--- src/rtl/branch_stats_monitor_pkg.sv ---
// ----------------------------------------------------------------------------
// branch_stats_monitor_pkg
// Shared constants for the branch statistics monitor and its mispredict log:
//   BSM_CNT_W_DEF      default width of every statistics counter
//   BSM_LOG_DEPTH_DEF  default depth of the mispredict log FIFO
//   BSM_PC_W           width of a program counter value
// ----------------------------------------------------------------------------
package branch_stats_monitor_pkg;

   localparam int unsigned BSM_CNT_W_DEF     = 32;
   localparam int unsigned BSM_LOG_DEPTH_DEF = 4;
   localparam int unsigned BSM_PC_W          = 32;

endpackage : branch_stats_monitor_pkg

--- src/rtl/branch_stats_monitor_mispredict_log_fifo.sv ---
// ----------------------------------------------------------------------------
// mispredict_log_fifo
// Small circular FIFO holding the PCs of mispredicted branches.
// Ports:
//   clk_i    rising-edge clock
//   rst_i    synchronous active-high reset (empties the FIFO)
//   clear_i  synchronous software clear (empties the FIFO, beats push/pop)
//   push_i   write data_i at the tail (ignored when full unless popping too)
//   pop_i    remove the head entry (ignored when empty)
//   data_i   PC to store
//   data_o   head entry, forced to 0 while empty
//   count_o  current occupancy, 0..DEPTH
//   full_o   occupancy equals DEPTH
// ----------------------------------------------------------------------------
module mispredict_log_fifo
   import branch_stats_monitor_pkg::*;
#(
   parameter int unsigned DEPTH = BSM_LOG_DEPTH_DEF
) (
   input  logic                       clk_i,
   input  logic                       rst_i,
   input  logic                       clear_i,
   input  logic                       push_i,
   input  logic                       pop_i,
   input  logic [BSM_PC_W-1:0]        data_i,
   output logic [BSM_PC_W-1:0]        data_o,
   output logic [$clog2(DEPTH):0]     count_o,
   output logic                       full_o
);

   localparam int unsigned AW = $clog2(DEPTH);
   localparam logic [AW:0] FULL_CNT = (AW+1)'(DEPTH);
   localparam logic [AW:0] ZERO_CNT = (AW+1)'(0);

   logic [BSM_PC_W-1:0] r_mem [DEPTH];
   logic [AW-1:0]       r_wr_ptr;
   logic [AW-1:0]       r_rd_ptr;
   logic [AW:0]         r_count;

   logic w_empty;
   logic w_full;
   logic w_pop;
   logic w_push;

   assign w_empty = (r_count == ZERO_CNT);
   assign w_full  = (r_count == FULL_CNT);
   assign w_pop   = pop_i && !w_empty;
   // A full FIFO still accepts a write when the head leaves in the same cycle.
   assign w_push  = push_i && (!w_full || w_pop);

   // Storage array: written at the tail, contents never need a reset since
   // every read is qualified by the occupancy count.
   always_ff @(posedge clk_i) begin
      if (w_push && !rst_i && !clear_i) begin
         r_mem[r_wr_ptr] <= data_i;
      end
   end

   // Pointers and occupancy; power-of-two depth lets the pointers wrap freely.
   always_ff @(posedge clk_i) begin
      if (rst_i || clear_i) begin
         r_wr_ptr <= '0;
         r_rd_ptr <= '0;
         r_count  <= ZERO_CNT;
      end else begin
         if (w_push) begin
            r_wr_ptr <= r_wr_ptr + AW'(1);
         end
         if (w_pop) begin
            r_rd_ptr <= r_rd_ptr + AW'(1);
         end
         case ({w_push, w_pop})
            2'b10:   r_count <= r_count + (AW+1)'(1);
            2'b01:   r_count <= r_count - (AW+1)'(1);
            default: r_count <= r_count;
         endcase
      end
   end

   assign data_o  = w_empty ? {BSM_PC_W{1'b0}} : r_mem[r_rd_ptr];
   assign count_o = r_count;
   assign full_o  = w_full;

endmodule : mispredict_log_fifo

--- src/rtl/branch_stats_monitor.sv ---
// ----------------------------------------------------------------------------
// branch_stats_monitor
// Counts cycles, resolved branches, mispredicts and front-end flushes, and
// logs the PC of each mispredicted branch into a small FIFO for software.
// Ports:
//   clk_i, rst_i            clock, synchronous active-high reset
//   branch_valid_i          a branch resolved in EX this cycle
//   predict_i / taken_i     predicted / actual direction (1 = taken)
//   branch_pc_i             PC of the resolving branch
//   flush_i                 IF/ID flush this cycle
//   clear_i                 software clear of counters, log and overflow flag
//   log_ready_i             consumer takes the log head
//   cycle_cnt_o .. flush_cnt_o   saturating statistics counters
//   log_valid_o, log_pc_o   log head (PC is 0 while the log is empty)
//   log_count_o             log occupancy
//   log_overflow_o          sticky: a mispredict was dropped on a full log
// ----------------------------------------------------------------------------
module branch_stats_monitor
   import branch_stats_monitor_pkg::*;
#(
   parameter int unsigned CNT_W     = BSM_CNT_W_DEF,
   parameter int unsigned LOG_DEPTH = BSM_LOG_DEPTH_DEF
) (
   input  logic                        clk_i,
   input  logic                        rst_i,
   input  logic                        branch_valid_i,
   input  logic                        predict_i,
   input  logic                        taken_i,
   input  logic [BSM_PC_W-1:0]         branch_pc_i,
   input  logic                        flush_i,
   input  logic                        clear_i,
   input  logic                        log_ready_i,
   output logic [CNT_W-1:0]            cycle_cnt_o,
   output logic [CNT_W-1:0]            branch_cnt_o,
   output logic [CNT_W-1:0]            mispredict_cnt_o,
   output logic [CNT_W-1:0]            flush_cnt_o,
   output logic                        log_valid_o,
   output logic [BSM_PC_W-1:0]         log_pc_o,
   output logic [$clog2(LOG_DEPTH):0]  log_count_o,
   output logic                        log_overflow_o
);

   localparam int unsigned CW = $clog2(LOG_DEPTH) + 1;

   // Saturating increment: holds at all-ones instead of wrapping.
   function automatic logic [CNT_W-1:0] sat_inc(input logic [CNT_W-1:0] v,
                                                input logic             en);
      if (en && (v != {CNT_W{1'b1}})) begin
         return v + CNT_W'(1);
      end else begin
         return v;
      end
   endfunction

   logic [CNT_W-1:0]    r_cycle_cnt;
   logic [CNT_W-1:0]    r_branch_cnt;
   logic [CNT_W-1:0]    r_mispredict_cnt;
   logic [CNT_W-1:0]    r_flush_cnt;
   logic                r_overflow;

   logic                w_mispredict;
   logic                w_log_valid;
   logic                w_pop;
   logic                w_full;
   logic                w_drop;
   logic [CW-1:0]       w_log_count;
   logic [BSM_PC_W-1:0] w_log_pc;

   assign w_mispredict = branch_valid_i && (predict_i != taken_i);
   assign w_log_valid  = (w_log_count != CW'(0));
   assign w_pop        = w_log_valid && log_ready_i;
   // Dropped only when full and the head is not leaving this same cycle.
   assign w_drop       = w_mispredict && w_full && !w_pop;

   mispredict_log_fifo #(
      .DEPTH   (LOG_DEPTH)
   ) u_log (
      .clk_i   (clk_i),
      .rst_i   (rst_i),
      .clear_i (clear_i),
      .push_i  (w_mispredict),
      .pop_i   (w_pop),
      .data_i  (branch_pc_i),
      .data_o  (w_log_pc),
      .count_o (w_log_count),
      .full_o  (w_full)
   );

   // Statistics counters; reset and clear both discard this cycle's events.
   always_ff @(posedge clk_i) begin
      if (rst_i || clear_i) begin
         r_cycle_cnt      <= {CNT_W{1'b0}};
         r_branch_cnt     <= {CNT_W{1'b0}};
         r_mispredict_cnt <= {CNT_W{1'b0}};
         r_flush_cnt      <= {CNT_W{1'b0}};
      end else begin
         r_cycle_cnt      <= sat_inc(r_cycle_cnt, 1'b1);
         r_branch_cnt     <= sat_inc(r_branch_cnt, branch_valid_i);
         r_mispredict_cnt <= sat_inc(r_mispredict_cnt, w_mispredict);
         r_flush_cnt      <= sat_inc(r_flush_cnt, flush_i);
      end
   end

   // Sticky overflow flag, released only by reset or clear.
   always_ff @(posedge clk_i) begin
      if (rst_i || clear_i) begin
         r_overflow <= 1'b0;
      end else if (w_drop) begin
         r_overflow <= 1'b1;
      end else begin
         r_overflow <= r_overflow;
      end
   end

   assign cycle_cnt_o      = r_cycle_cnt;
   assign branch_cnt_o     = r_branch_cnt;
   assign mispredict_cnt_o = r_mispredict_cnt;
   assign flush_cnt_o      = r_flush_cnt;
   assign log_valid_o      = w_log_valid;
   assign log_pc_o         = w_log_pc;
   assign log_count_o      = w_log_count;
   assign log_overflow_o   = r_overflow;

endmodule : branch_stats_monitor

--- config.mk ---
export PLATFORM = asap7
export DESIGN_NAME = branch_stats_monitor
export DESIGN_NICKNAME = d
export VERILOG_FILES = /design/src/rtl/branch_stats_monitor_pkg.sv /design/src/rtl/branch_stats_monitor_mispredict_log_fifo.sv /design/src/rtl/branch_stats_monitor.sv
export SDC_FILE = /design/constraint.sdc
export NUM_CORES = 1
export LEC_CHECK = 0
export ABC_AREA = 1
export ABC_CLOCK_PERIOD_IN_PS = 300
export BUFFER_PORTS_ARGS = -buffer_cell BUFx2_ASAP7_75t_R
export CAP_MARGIN = 20
export CELL_PAD_IN_SITES_DETAIL_PLACEMENT = 1
export CELL_PAD_IN_SITES_GLOBAL_PLACEMENT = 1
export CORE_ASPECT_RATIO = 1.25
export CORE_MARGIN = 1
export CORE_UTILIZATION = 43
export CORNER = TC
export CTS_BUF_LIST = BUFx8_ASAP7_75t_R
export DETAILED_ROUTE_END_ITERATION = 8
export PLACE_DENSITY_LB_ADDON = 0.1
export SLEW_MARGIN = 20
export SYNTH_ARGS = -nofsm -noshare
export SYNTH_HDL_FRONTEND = slang
export SYNTH_HIERARCHICAL = 1
export SYNTH_MINIMUM_KEEP_SIZE = 0
export SYNTH_SLANG_ARGS = --single-unit
--- constraint.sdc ---
# times in ps, capacitances in fF
create_clock -name clk_i -period 300 [get_ports clk_i]
set_input_delay 15 -clock clk_i [delete_from_list [all_inputs] [get_ports clk_i]]
set_output_delay 15 -clock clk_i [all_outputs]
set_load 0.5 [all_outputs]
==> qor.csv, run 1 <==
metric,value,unit
ys flop type,DFFHQNx1,
Pre-antenna DRT Iters,4,
crit-path max FO,7,
"Warnings, synthesis",33,
CP Capture Type,flop,
placer congestion estimate,0.575,
Num CTS Buffers,34,
share of the synthesized area in the top cell type,34.3,%
grt ovf,0,
DRC errors left,0,
Pins Over Slew Limit,0,
die area,622,µm²
async set-or-reset flop fraction in the synthesized netlist,0,%
pin count of the biggest net entering global routing,67,
final WL,5.97,mm
Layout area overhead,24.2,%
TritonCTS clock tree,done,
Sequential Power Share,50.6,%
M4 wire length,343,µm
Int Power,1.78,mW
number of fillers in the final layout,3865,
Die Width,22.5,µm
"worst slack, placed",4.71,ps
RSZ-0062 raised after global routing,yes,
core area,519,µm²
Slew HR,48.7,%
Clock Power Share,36.5,%
largest area contributor in the netlist,DFFHQNx1,
total of max-cap violations,0,
syn nets,1912,
Synth Register Bits,266,
leakage,286,nW
routed length per instance,2.33,µm
worst path cell trace,BUFx3 -> INVx3 -> NOR3x1 -> NOR2x1 -> INVx1 -> AOI21x1 -> BUFx6f -> NAND3x2 -> BUFx3 -> BUFx12f -> NAND2x1 -> OA21x2,
Crit path required time,371,ps
f_max,3.20,GHz
"Top cell by count, worst path",BUFx3,
peak supply drop,4.88,mV
R2R cell count,12,
crit path kind,reg2reg,
post-layout min period,312,ps
Syn Area/Cell,0.121,µm²
vias in the first global route,16900,
Final Hold Viols,0,
gr usage total,10.8,%
cells after synthesis,1872,
routed wl M3,3.24,mm
HP Class,in2reg,
Worst-Skew Late Latency,83,ps
vias per cell,6.75,
Final ANT Viol Nets,0,
crit path launch type,flop,
initial core utilization,43.5,%
max incr delay on CP,54,ps
CTS sink count,266,
via count,17300,
P per Cell Area,8340,nW/µm²
first-pass GRT wire length,8.74,mm
hold depth,6,
Clock Root Buffer,BUFx8,
worst slew pin tran,164,ps
M2 WL,2.24,mm
clock skew,5.73,ps
post-synthesis sequential area ratio,34.3,%
Final WS setup,-12.2,ps
share of cells above drive strength 1,35.7,%
htree depth,2,
Die Y-Extent,27.6,µm
Sw Share,24.1,%
setup tns final,-586,ps
# setup viols final,98,
input/output buffers,204,
"Distinct cells, synth",28,
Logic pwr share,12.9,%
# diodes,0,
hold slack final,8.45,ps
fin nets,2389,
synth top area cells,"DFFHQNx1, NAND2x1, NOR2x1, AOI21x1, OA21x2",
dpl hpwl,4.16,mm
clk slew on worst S/H paths,15,ps
fin crit share,104,%
status,finished with violations,
"Cell Area, Synth",226,µm²
Top Ports,205,
CTS Buffer Depth,3,
"slowest stage cell, crit path",DFFHQNx1,
switching power total,0.564,mW
number of DRC markers in iteration 0,162,
violated checks,negative setup slack,
"top cells by count, synth","NAND2x1, NOR2x1, DFFHQNx1, INVx1, AO21x1",
CP arrival,383,ps
FP Rows,94,
-- per-layer routing --
layer  track usage, %  part of all wire (%)
M7                  0                     0
M6                  0                     0
M5               1.99                   2.3
M4               2.45                   5.7
M3               24.4                    54
M2               23.1                    38
-- cells in the final DEF, fill, tap and decap left out, types with 3 or more instances in the layout --
cell type | Yosys | routed
DFFHQNx1 | 266 | 263
BUFx6f | 7 | 29
BUFx4f | 0 | 6
NAND3x2 | 1 | 5
BUFx8 | 0 | 41
INVx1 | 178 | 185
NOR2x2 | 10 | 13
BUFx16f | 0 | 5
AND2x2 | 54 | 54
XOR2x2 | 35 | 35
NAND2x2 | 9 | 15
BUFx2 | 50 | 301
OAI21x1 | 62 | 62
AND3x1 | 21 | 21
OR2x2 | 4 | 4
NOR2x1 | 315 | 312
OR3x1 | 5 | 5
NOR3x1 | 28 | 28
AND4x1 | 4 | 4
INVx2 | 3 | 10
OA21x2 | 142 | 142
AOI21x1 | 154 | 154
AO21x1 | 162 | 162
DFFHQNx2 | 0 | 3
INVx4 | 1 | 4
BUFx3 | 20 | 159
BUFx12f | 0 | 9
NAND3x1 | 20 | 17
NAND2x1 | 315 | 309
BUFx10 | 0 | 3
-- power by group through the flow --
stage	logic [mW]	clock network (mW)	registers (mW)
2_1_floorplan	0.208	0	1.21
3_3_place_gp	0.262	0	1.22
3_5_place_dp	0.265	0	1.22
4_1_cts	0.293	0.870	1.18
5_1_grt	0.316	0.906	1.19
6_report	0.301	0.855	1.18
-- per-stage QoR --
step | power [mW] | utilization (%) | std cells | area [µm²]
after global routing | 2.41 | 54.0 | 2560 | 281
after CTS | 2.35 | 52.3 | 2502 | 272
after detailed placement | 1.48 | 49.1 | 2334 | 255
final | 2.34 | 54.0 | 2560 | 281
after global placement | 1.48 | 49.1 | 2334 | 255
after floorplan | 1.42 | - | 1872 | 227
-- cell families after synthesis --
logic type | count (synthesis) | share of synthesized area [%]
AOI/OAI and AO/OA | 522 | 24.0
xor gates and xnor gates | 37 | 2.63
buffers and inverters | 259 | 6.40
DFF | 266 | 34.3
and+or+nand+nor | 788 | 32.7
-- final cells by class --
type	instances	area [µm²]	share of cell area, %
tap	188	5.48	1.95
multi-input combinational	1348	135	48.1
clock buffer	40	7.00	2.49
clock inverter	19	0.977	0.348
sequential	266	77.6	27.7
timing repair buffer	517	46.3	16.5
inverter	182	8.19	2.92
-- path summary, 6_finish.rpt --
check,slack [ps],startpoint,endpoint
setup reg to reg,-12,u_log/count_o[1],u_log/r_mem[3][9]
hold / removal,8,branch_pc_i[30],u_log/r_mem[1][30]
setup / recovery,-12,u_log/count_o[1],u_log/r_mem[3][9]
hold reg to reg,53,u_log/r_mem[1][23],u_log/r_mem[1][23]
-- timing repair --
| action | 4_1_cts | 5_1_grt |
|---|---|---|
| pin swaps | 1 | 16 |
| gates cloned | 2 | 21 |
| hold endpoints to repair | 140 | 1 |
| hold buffers | 104 | 1 |
| setup buffers | 3 | 36 |
| resized for setup | 27 | 64 |
| endpoints found under the setup margin | 32 | 174 |
-- registers in the layout, summed over array words and instances (netlist names), named ones only --
register and count:
u_log/r_mem 128, branch_cnt_o 32, cycle_cnt_o 32, flush_cnt_o 32, mispredict_cnt_o 32, u_log/count_o 3, u_log/r_rd_ptr 2, u_log/r_wr_ptr 2
log_overflow_o 1
-- worst max-delay path, delay by kind of cell (launching register included) --
kind	cells	cell delay (ps)
buf+inv	6	123
simple gates	4	74
flops	1	54
compound gates	2	40
(Power assumes the default switching activity.)
==> run 2, diff against run 1 <==
--- a/config.mk
+++ b/config.mk
@@ -16,8 +16,10 @@
 export CORE_UTILIZATION = 43
 export CORNER = TC
 export CTS_BUF_LIST = BUFx8_ASAP7_75t_R
+export CTS_CLUSTER_SIZE = 12
 export DETAILED_ROUTE_END_ITERATION = 8
 export PLACE_DENSITY_LB_ADDON = 0.1
+export RECOVER_POWER = 25
 export SLEW_MARGIN = 20
 export SYNTH_ARGS = -nofsm -noshare
 export SYNTH_HDL_FRONTEND = slang
==> qor.csv, run 2 (synthesis results as in run 1) <==
metric,value,unit,change
TritonCTS clock tree,done,,
DRC errors left,0,,unchanged
f_max,3.21,GHz,+0.31%
CP Capture Type,flop,,
first-pass GRT wire length,8.74,mm,unchanged
grt ovf,0,,unchanged
placer congestion estimate,0.575,,unchanged
"most common cell after layout, fill and taps aside",NOR2x1,,
final WL,5.96,mm,about the same
# diodes,0,,unchanged
Num CTS Buffers,34,,unchanged
Crit path required time,371,ps,about the same
pin count of the biggest net entering global routing,67,,unchanged
Die Y-Extent,27.6,µm,unchanged
crit path kind,reg2reg,,
hold slack final,8.69,ps,+0.236 ps
clk slew on worst S/H paths,15,ps,about the same
CTS sink count,266,,unchanged
Biggest register,u_log/r_mem,,
Storage cell area,77.6,µm²,unchanged
fin nets,2389,,unchanged
clock skew,5.65,ps,-0.0774 ps
max FFs per register,128,,unchanged
Die Width,22.5,µm,unchanged
gr usage total,10.8,%,unchanged
die area,622,µm²,unchanged
Clock Root Buffer,BUFx8,,
number of DRC markers in iteration 0,170,,+4.9%
P per Cell Area,8340,nW/µm²,about the same
fin crit share,104,%,-0.32 points
Pins Over Slew Limit,0,,unchanged
leakage,286,nW,unchanged
input/output buffers,204,,unchanged
"Top cell by count, worst path",BUFx3,,
post-layout min period,311,ps,-0.951 ps
Cells after DPL,2334,,unchanged
max incr delay on CP,54,ps,about the same
core area,519,µm²,unchanged
Final Non-Filler Cells,2560,,unchanged
dpl hpwl,4.16,mm,unchanged
Total Power,2.34,mW,about the same
most frequent cells in the layout,"NOR2x1, NAND2x1, BUFx2",,
status,finished with violations,,
# setup viols final,98,,unchanged
Placed Area,255,µm²,unchanged
peak supply drop,4.89,mV,about the same
worst path cell trace,BUFx3 -> INVx3 -> NOR3x1 -> NOR2x1 -> INVx1 -> AOI21x1 -> BUFx6f -> NAND3x2 -> BUFx3 -> BUFx12f -> NAND2x1 -> OA21x2,,
Worst-Skew Late Latency,83,ps,about the same
routed length per instance,2.33,µm,about the same
Slew HR,49.4,%,+0.66 points
CTS Buffer Depth,3,,unchanged
crit-path max FO,7,,unchanged
post-route design area,281,µm²,unchanged
vias per cell,6.75,,about the same
via count,17300,,+0.064%
"slowest stage cell, crit path",DFFHQNx1,,
Pre-antenna DRT Iters,4,,unchanged
htree depth,2,,unchanged
vias in the first global route,16900,,-0.018%
CP arrival,382,ps,about the same
total of max-cap violations,0,,unchanged
RSZ-0062 raised after global routing,yes,,
number of fillers in the final layout,3865,,unchanged
worst slew pin tran,162,ps,-2.13 ps
Top Ports,205,,unchanged
Multi-input gate area,135,µm²,unchanged
Final Hold Viols,0,,unchanged
Final WS setup,-11.3,ps,+0.951 ps
setup tns final,-574,ps,+12.4 ps
HP Class,in2reg,,
crit path launch type,flop,,
share of cells above drive strength 1,35.7,%,unchanged
violated checks,negative setup slack,,
initial core utilization,43.5,%,unchanged
FP Rows,94,,unchanged
Layout area overhead,24.2,%,unchanged
Final ANT Viol Nets,0,,unchanged
-- run 2: cell counts in the layout (fill, tap and decap cells not counted) --
Identical to the previous run, type by type.
-- run 2: where the power goes --
group | switching, mW | leakage (nW) | internal, mW
clock | 0.392 | 10.3 | 0.464
combinational | 0.133 | 218 | 0.169
sequential | 0.0393 | 58.1 | 1.14
-- run 2: final timing paths --
path	endpoint	start	cells past startpoint	slack, ps
worst max-delay path	u_log/r_mem[3][9]	u_log/count_o[1]	12	-11
worst min-delay path	u_log/r_mem[1][30]	branch_pc_i[30]	6	9
worst max register to register	u_log/r_mem[3][9]	u_log/count_o[1]	12	-11
worst min register to register	u_log/r_mem[1][23]	u_log/r_mem[1][23]	1	53
-- run 2: area by class of cell --
class | count | share of cell area [%]
flip-flops and latches | 266 | 27.7
multi-input cells | 1348 | 48.1
clock buffers | 40 | 2.49
inverters | 182 | 2.92
clock inverters | 19 | 0.348
well taps | 188 | 1.95
repair buffers | 517 | 16.5
-- run 2: critical path: cells and delay by family, from the launching register on --
kind / cells / cell delay [ps]
buf+inv: 6 / 123
simple gates: 4 / 74
flops: 1 / 54
compound gates: 2 / 40
-- run 2: per-stage QoR --
| stage | util [%] | worst slack (ps) |
|---|---|---|
| final | 54.0 | -11.3 |
| after global routing | 54.0 | -20.9 |
| after CTS | 52.3 | -12.5 |
| after detailed placement | 49.1 | 4.71 |
| after global placement | 49.1 | 9.82 |
| after floorplan | - | -24.7 |
-- run 2: routing by layer --
| layer | global-route usage, % | up-vias | wire [µm] | part of all wire, % |
|---|---|---|---|---|
| M1 | - | 6940 | - | - |
| M2 | 23.1 | 9606 | 2230 | 37 |
| M3 | 24.4 | 598 | 3240 | 54 |
| M4 | 2.45 | 147 | 348 | 5.8 |
| M5 | 1.99 | 0 | 137 | 2.3 |
| M6 | 0 | 0 | 0 | 0 |
| M7 | 0 | - | 0 | 0 |
-- run 2: repair_timing --
item,4_1_cts,5_1_grt
cloned,2,21
endpoints found under the setup margin,32,174
hold buffers,104,1
pin swaps,1,16
resized for setup,27,64
setup buffers,3,36
hold endpoints to repair,140,1
==> run 3, diff against run 2 <==
--- a/config.mk
+++ b/config.mk
@@ -5,7 +5,6 @@
 export SDC_FILE = /design/constraint.sdc
 export NUM_CORES = 1
 export LEC_CHECK = 0
-export ABC_AREA = 1
 export ABC_CLOCK_PERIOD_IN_PS = 300
 export BUFFER_PORTS_ARGS = -buffer_cell BUFx2_ASAP7_75t_R
 export CAP_MARGIN = 20
@@ -13,7 +12,7 @@
 export CELL_PAD_IN_SITES_GLOBAL_PLACEMENT = 1
 export CORE_ASPECT_RATIO = 1.25
 export CORE_MARGIN = 1
-export CORE_UTILIZATION = 43
+export CORE_UTILIZATION = 42
 export CORNER = TC
 export CTS_BUF_LIST = BUFx8_ASAP7_75t_R
 export CTS_CLUSTER_SIZE = 12
==> qor.csv, run 3 <==
metric,value,unit,change
share of the synthesized area in the top cell type,38.7,%,+4.4 points
crit path kind,reg2reg,,
routed length per instance,2.40,µm,+3.2%
Sw Share,22.9,%,-1.2 points
CTS sink count,266,,unchanged
Biggest register,u_log/r_mem,,
Layout area overhead,26.0,%,
routed wl M3,2.90,mm,-11%
Slew HR,68.4,%,+19 points
share of cells above drive strength 1,40.3,%,+4.6 points
vias per cell,7.29,,+7.9%
die area,569,µm²,-8.5%
crit-path max FO,7,,unchanged
DRC errors left,0,,unchanged
Die Y-Extent,26.4,µm,-4.4%
Pre-antenna DRT Iters,4,,unchanged
max FFs per register,128,,unchanged
R2R cell count,10,,-2
clk slew on worst S/H paths,15,ps,about the same
core area,474,µm²,-8.8%
peak supply drop,3.45,mV,-29%
P per Cell Area,9020,nW/µm²,+8.2%
Num CTS Buffers,35,,+2.9%
most frequent cell after synthesis,INVx1,,
dpl hpwl,3.77,mm,-9.3%
post-synthesis sequential area ratio,38.7,%,+4.4 points
leakage,277,nW,-3.2%
M2 WL,2.07,mm,-7.3%
input/output buffers,204,,unchanged
violated checks,negative setup slack,,
initial core utilization,42.3,%,-1.2 points
ys flop type,DFFHQNx1,,
clock skew,4.82,ps,-0.827 ps
post-layout min period,318,ps,+6.68 ps
number of fillers in the final layout,3428,,-11%
vias in the first global route,16300,,-3.2%
first-pass GRT wire length,8.38,mm,-4.2%
M4 wire length,412,µm,+18%
CTS Buffer Depth,3,,unchanged
synth top area cells,"DFFHQNx1, AND3x1, AO21x1, INVx1, OA211x2",,
FP Rows,90,,-4.3%
"most common cell after layout, fill and taps aside",BUFx2,,
reg2reg end,u_log/r_mem[3][4],,
HP Class,in2reg,,
hold depth,5,,-1
fin nets,2140,,-10%
f_max,3.15,GHz,-2.1%
hold slack final,3.74,ps,-4.95 ps
TritonCTS clock tree,done,,
grt ovf,0,,unchanged
async set-or-reset flop fraction in the synthesized netlist,0,%,unchanged
Total Power,2.28,mW,-2.7%
fin crit share,106,%,+2.2 points
hold worst-path end,u_log/r_mem[2][5],,
cells after synthesis,1641,,-12%
CP arrival,387,ps,+5 ps
via count,16700,,-3.3%
Synth Register Bits,266,,unchanged
Cells after DPL,2125,,-9.0%
Hold Path Origin,branch_pc_i[5],,
pin count of the biggest net entering global routing,76,,+13%
Sequential Power Share,52.0,%,+1.4 points
most frequent cells in the layout,"BUFx2, INVx1, DFFHQNx1",,
Crit path required time,369,ps,-2 ps
"worst slack, placed",-8.60,ps,-13.3 ps
Critical R2R Launch,u_log/count_o[1],,
Syn Area/Cell,0.122,µm²,+1.1%
# diodes,0,,unchanged
"Distinct cells, synth",37,,+32%
# setup viols final,161,,+64%
switching power total,0.521,mW,-7.5%
post-route design area,252,µm²,-10%
htree depth,2,,unchanged
Int Power,1.76,mW,-1.1%
placer congestion estimate,0.545,,-5.3%
Logic pwr share,10.9,%,-2.0 points
"Cell Area, Synth",200,µm²,-11%
syn nets,1681,,-12%
Final Non-Filler Cells,2295,,-10%
final WL,5.52,mm,-7.4%
CP Capture Type,flop,,
"Warnings, synthesis",33,,unchanged
Final Hold Viols,0,,unchanged
Top Ports,205,,unchanged
largest area contributor in the netlist,DFFHQNx1,,
Clock Root Buffer,BUFx8,,
Final WS setup,-17.9,ps,-6.68 ps
gr usage total,11.3,%,+0.51 points
Worst-Skew Late Latency,83,ps,about the same
Final ANT Viol Nets,0,,unchanged
worst slew pin tran,101,ps,-60.9 ps
RSZ-0062 raised after global routing,yes,,
Pins Over Slew Limit,0,,unchanged
r2r setup slk,-18,ps,-7 ps
total of max-cap violations,0,,unchanged
"top cells by count, synth","INVx1, DFFHQNx1, AND3x1, AO21x1, OA211x2",,
crit path launch type,flop,,
status,finished with violations,,
Die Width,21.5,µm,-4.3%
number of DRC markers in iteration 0,284,,+67%
Clock Power Share,37.1,%,+0.6 points
Placed Area,231,µm²,-9.2%
-- run 3: cell count changes after synthesis, sizes merged, moves of 31 or more --
cell | previous run | this run
OAI21 | 62 | 21
NAND2 | 324 | 85
OA21 | 142 | 60
OR3 | 5 | 77
XOR2 | 35 | 0
NOR2 | 325 | 37
OA211 | 1 | 101
BUF | 77 | 108
AOI21 | 154 | 20
OR4 | 2 | 72
INV | 182 | 277
AND3 | 21 | 176
-- run 3: final cells by class --
type                       count  area [µm²]  share of cell area [%]
clock buffer                  41        7.17                    2.84
clock inverter                11       0.481                   0.191
inverter                     277        12.1                    4.81
multi-input combinational    990         102                    40.6
sequential                   266        77.6                    30.7
tap                          180        5.25                    2.08
timing repair buffer         530        47.4                    18.8
-- run 3: worst max path at each step --
stage	cells after the start	endpoint	slack [ps]	from
after floorplan	11	u_log/r_wr_ptr[1]	-29	u_log/count_o[1]
after global placement	9	u_log/r_mem[0][25]	-4	u_log/count_o[2]
after detailed placement	9	u_log/r_mem[3][27]	-9	u_log/count_o[1]
after CTS	5	log_pc_o[29]	-17	flop
after global routing	10	u_log/r_mem[3][4]	-29	u_log/count_o[2]
final	10	u_log/r_mem[3][4]	-18	u_log/count_o[1]
-- run 3: power by group through the flow --
stage / clock, mW / sequential, mW / combinational, mW
3_3_place_gp: 0 / 1.21 / 0.220
6_report: 0.845 / 1.18 / 0.249
3_5_place_dp: 0 / 1.21 / 0.223
4_1_cts: 0.856 / 1.18 / 0.245
5_1_grt: 0.892 / 1.19 / 0.262
2_1_floorplan: 0 / 1.21 / 0.190
-- run 3: kinds of logic (layout without fill, tap and decap cells) --
logic type	Yosys count	in the layout	synth area share, %
flip-flops	266	266	38.7
AO/OA/AOI/OAI	411	411	22.7
buffers and inverters	385	859	10.8
AND/OR/NAND/NOR	573	573	27.3
XOR/XNOR	6	6	0.488
-- run 3: stage by stage --
stage	utilization (%)	TNS [ps]
after floorplan	-	-3218
after global placement	48.8	-25.8
after detailed placement	48.8	-495
after CTS	52.4	-1577
after global routing	53.3	-3879
final	53.3	-2044
-- run 3: critical path, cell delays in order (launching register included) --
cell	delay, ps
DFFHQNx1	59
INVx2	12
OR3x1	34
NAND2x1	18
INVx1	13
OR2x2	27
OA211x2	42
BUFx6f	23
NAND2x2	22
BUFx6f	30
AO21x1	20
-- run 3: what timing repair did --
action,CTS,global route
gates resized for setup,60,55
cloned,9,11
pin swaps,53,67
setup buffers,4,17
hold buffers,78,0
endpoints found under the hold margin,147,0
setup endpoints to repair,161,183
-- run 3: routing by layer --
layer	part of all wire, %	up-vias	GRT usage (%)
M3	52	723	25.1
M5	2.5	0	2.23
M1	-	6576	-
M6	0	0	0
M7	0	-	0
M2	38	9279	23.9
M4	7.5	148	3.20
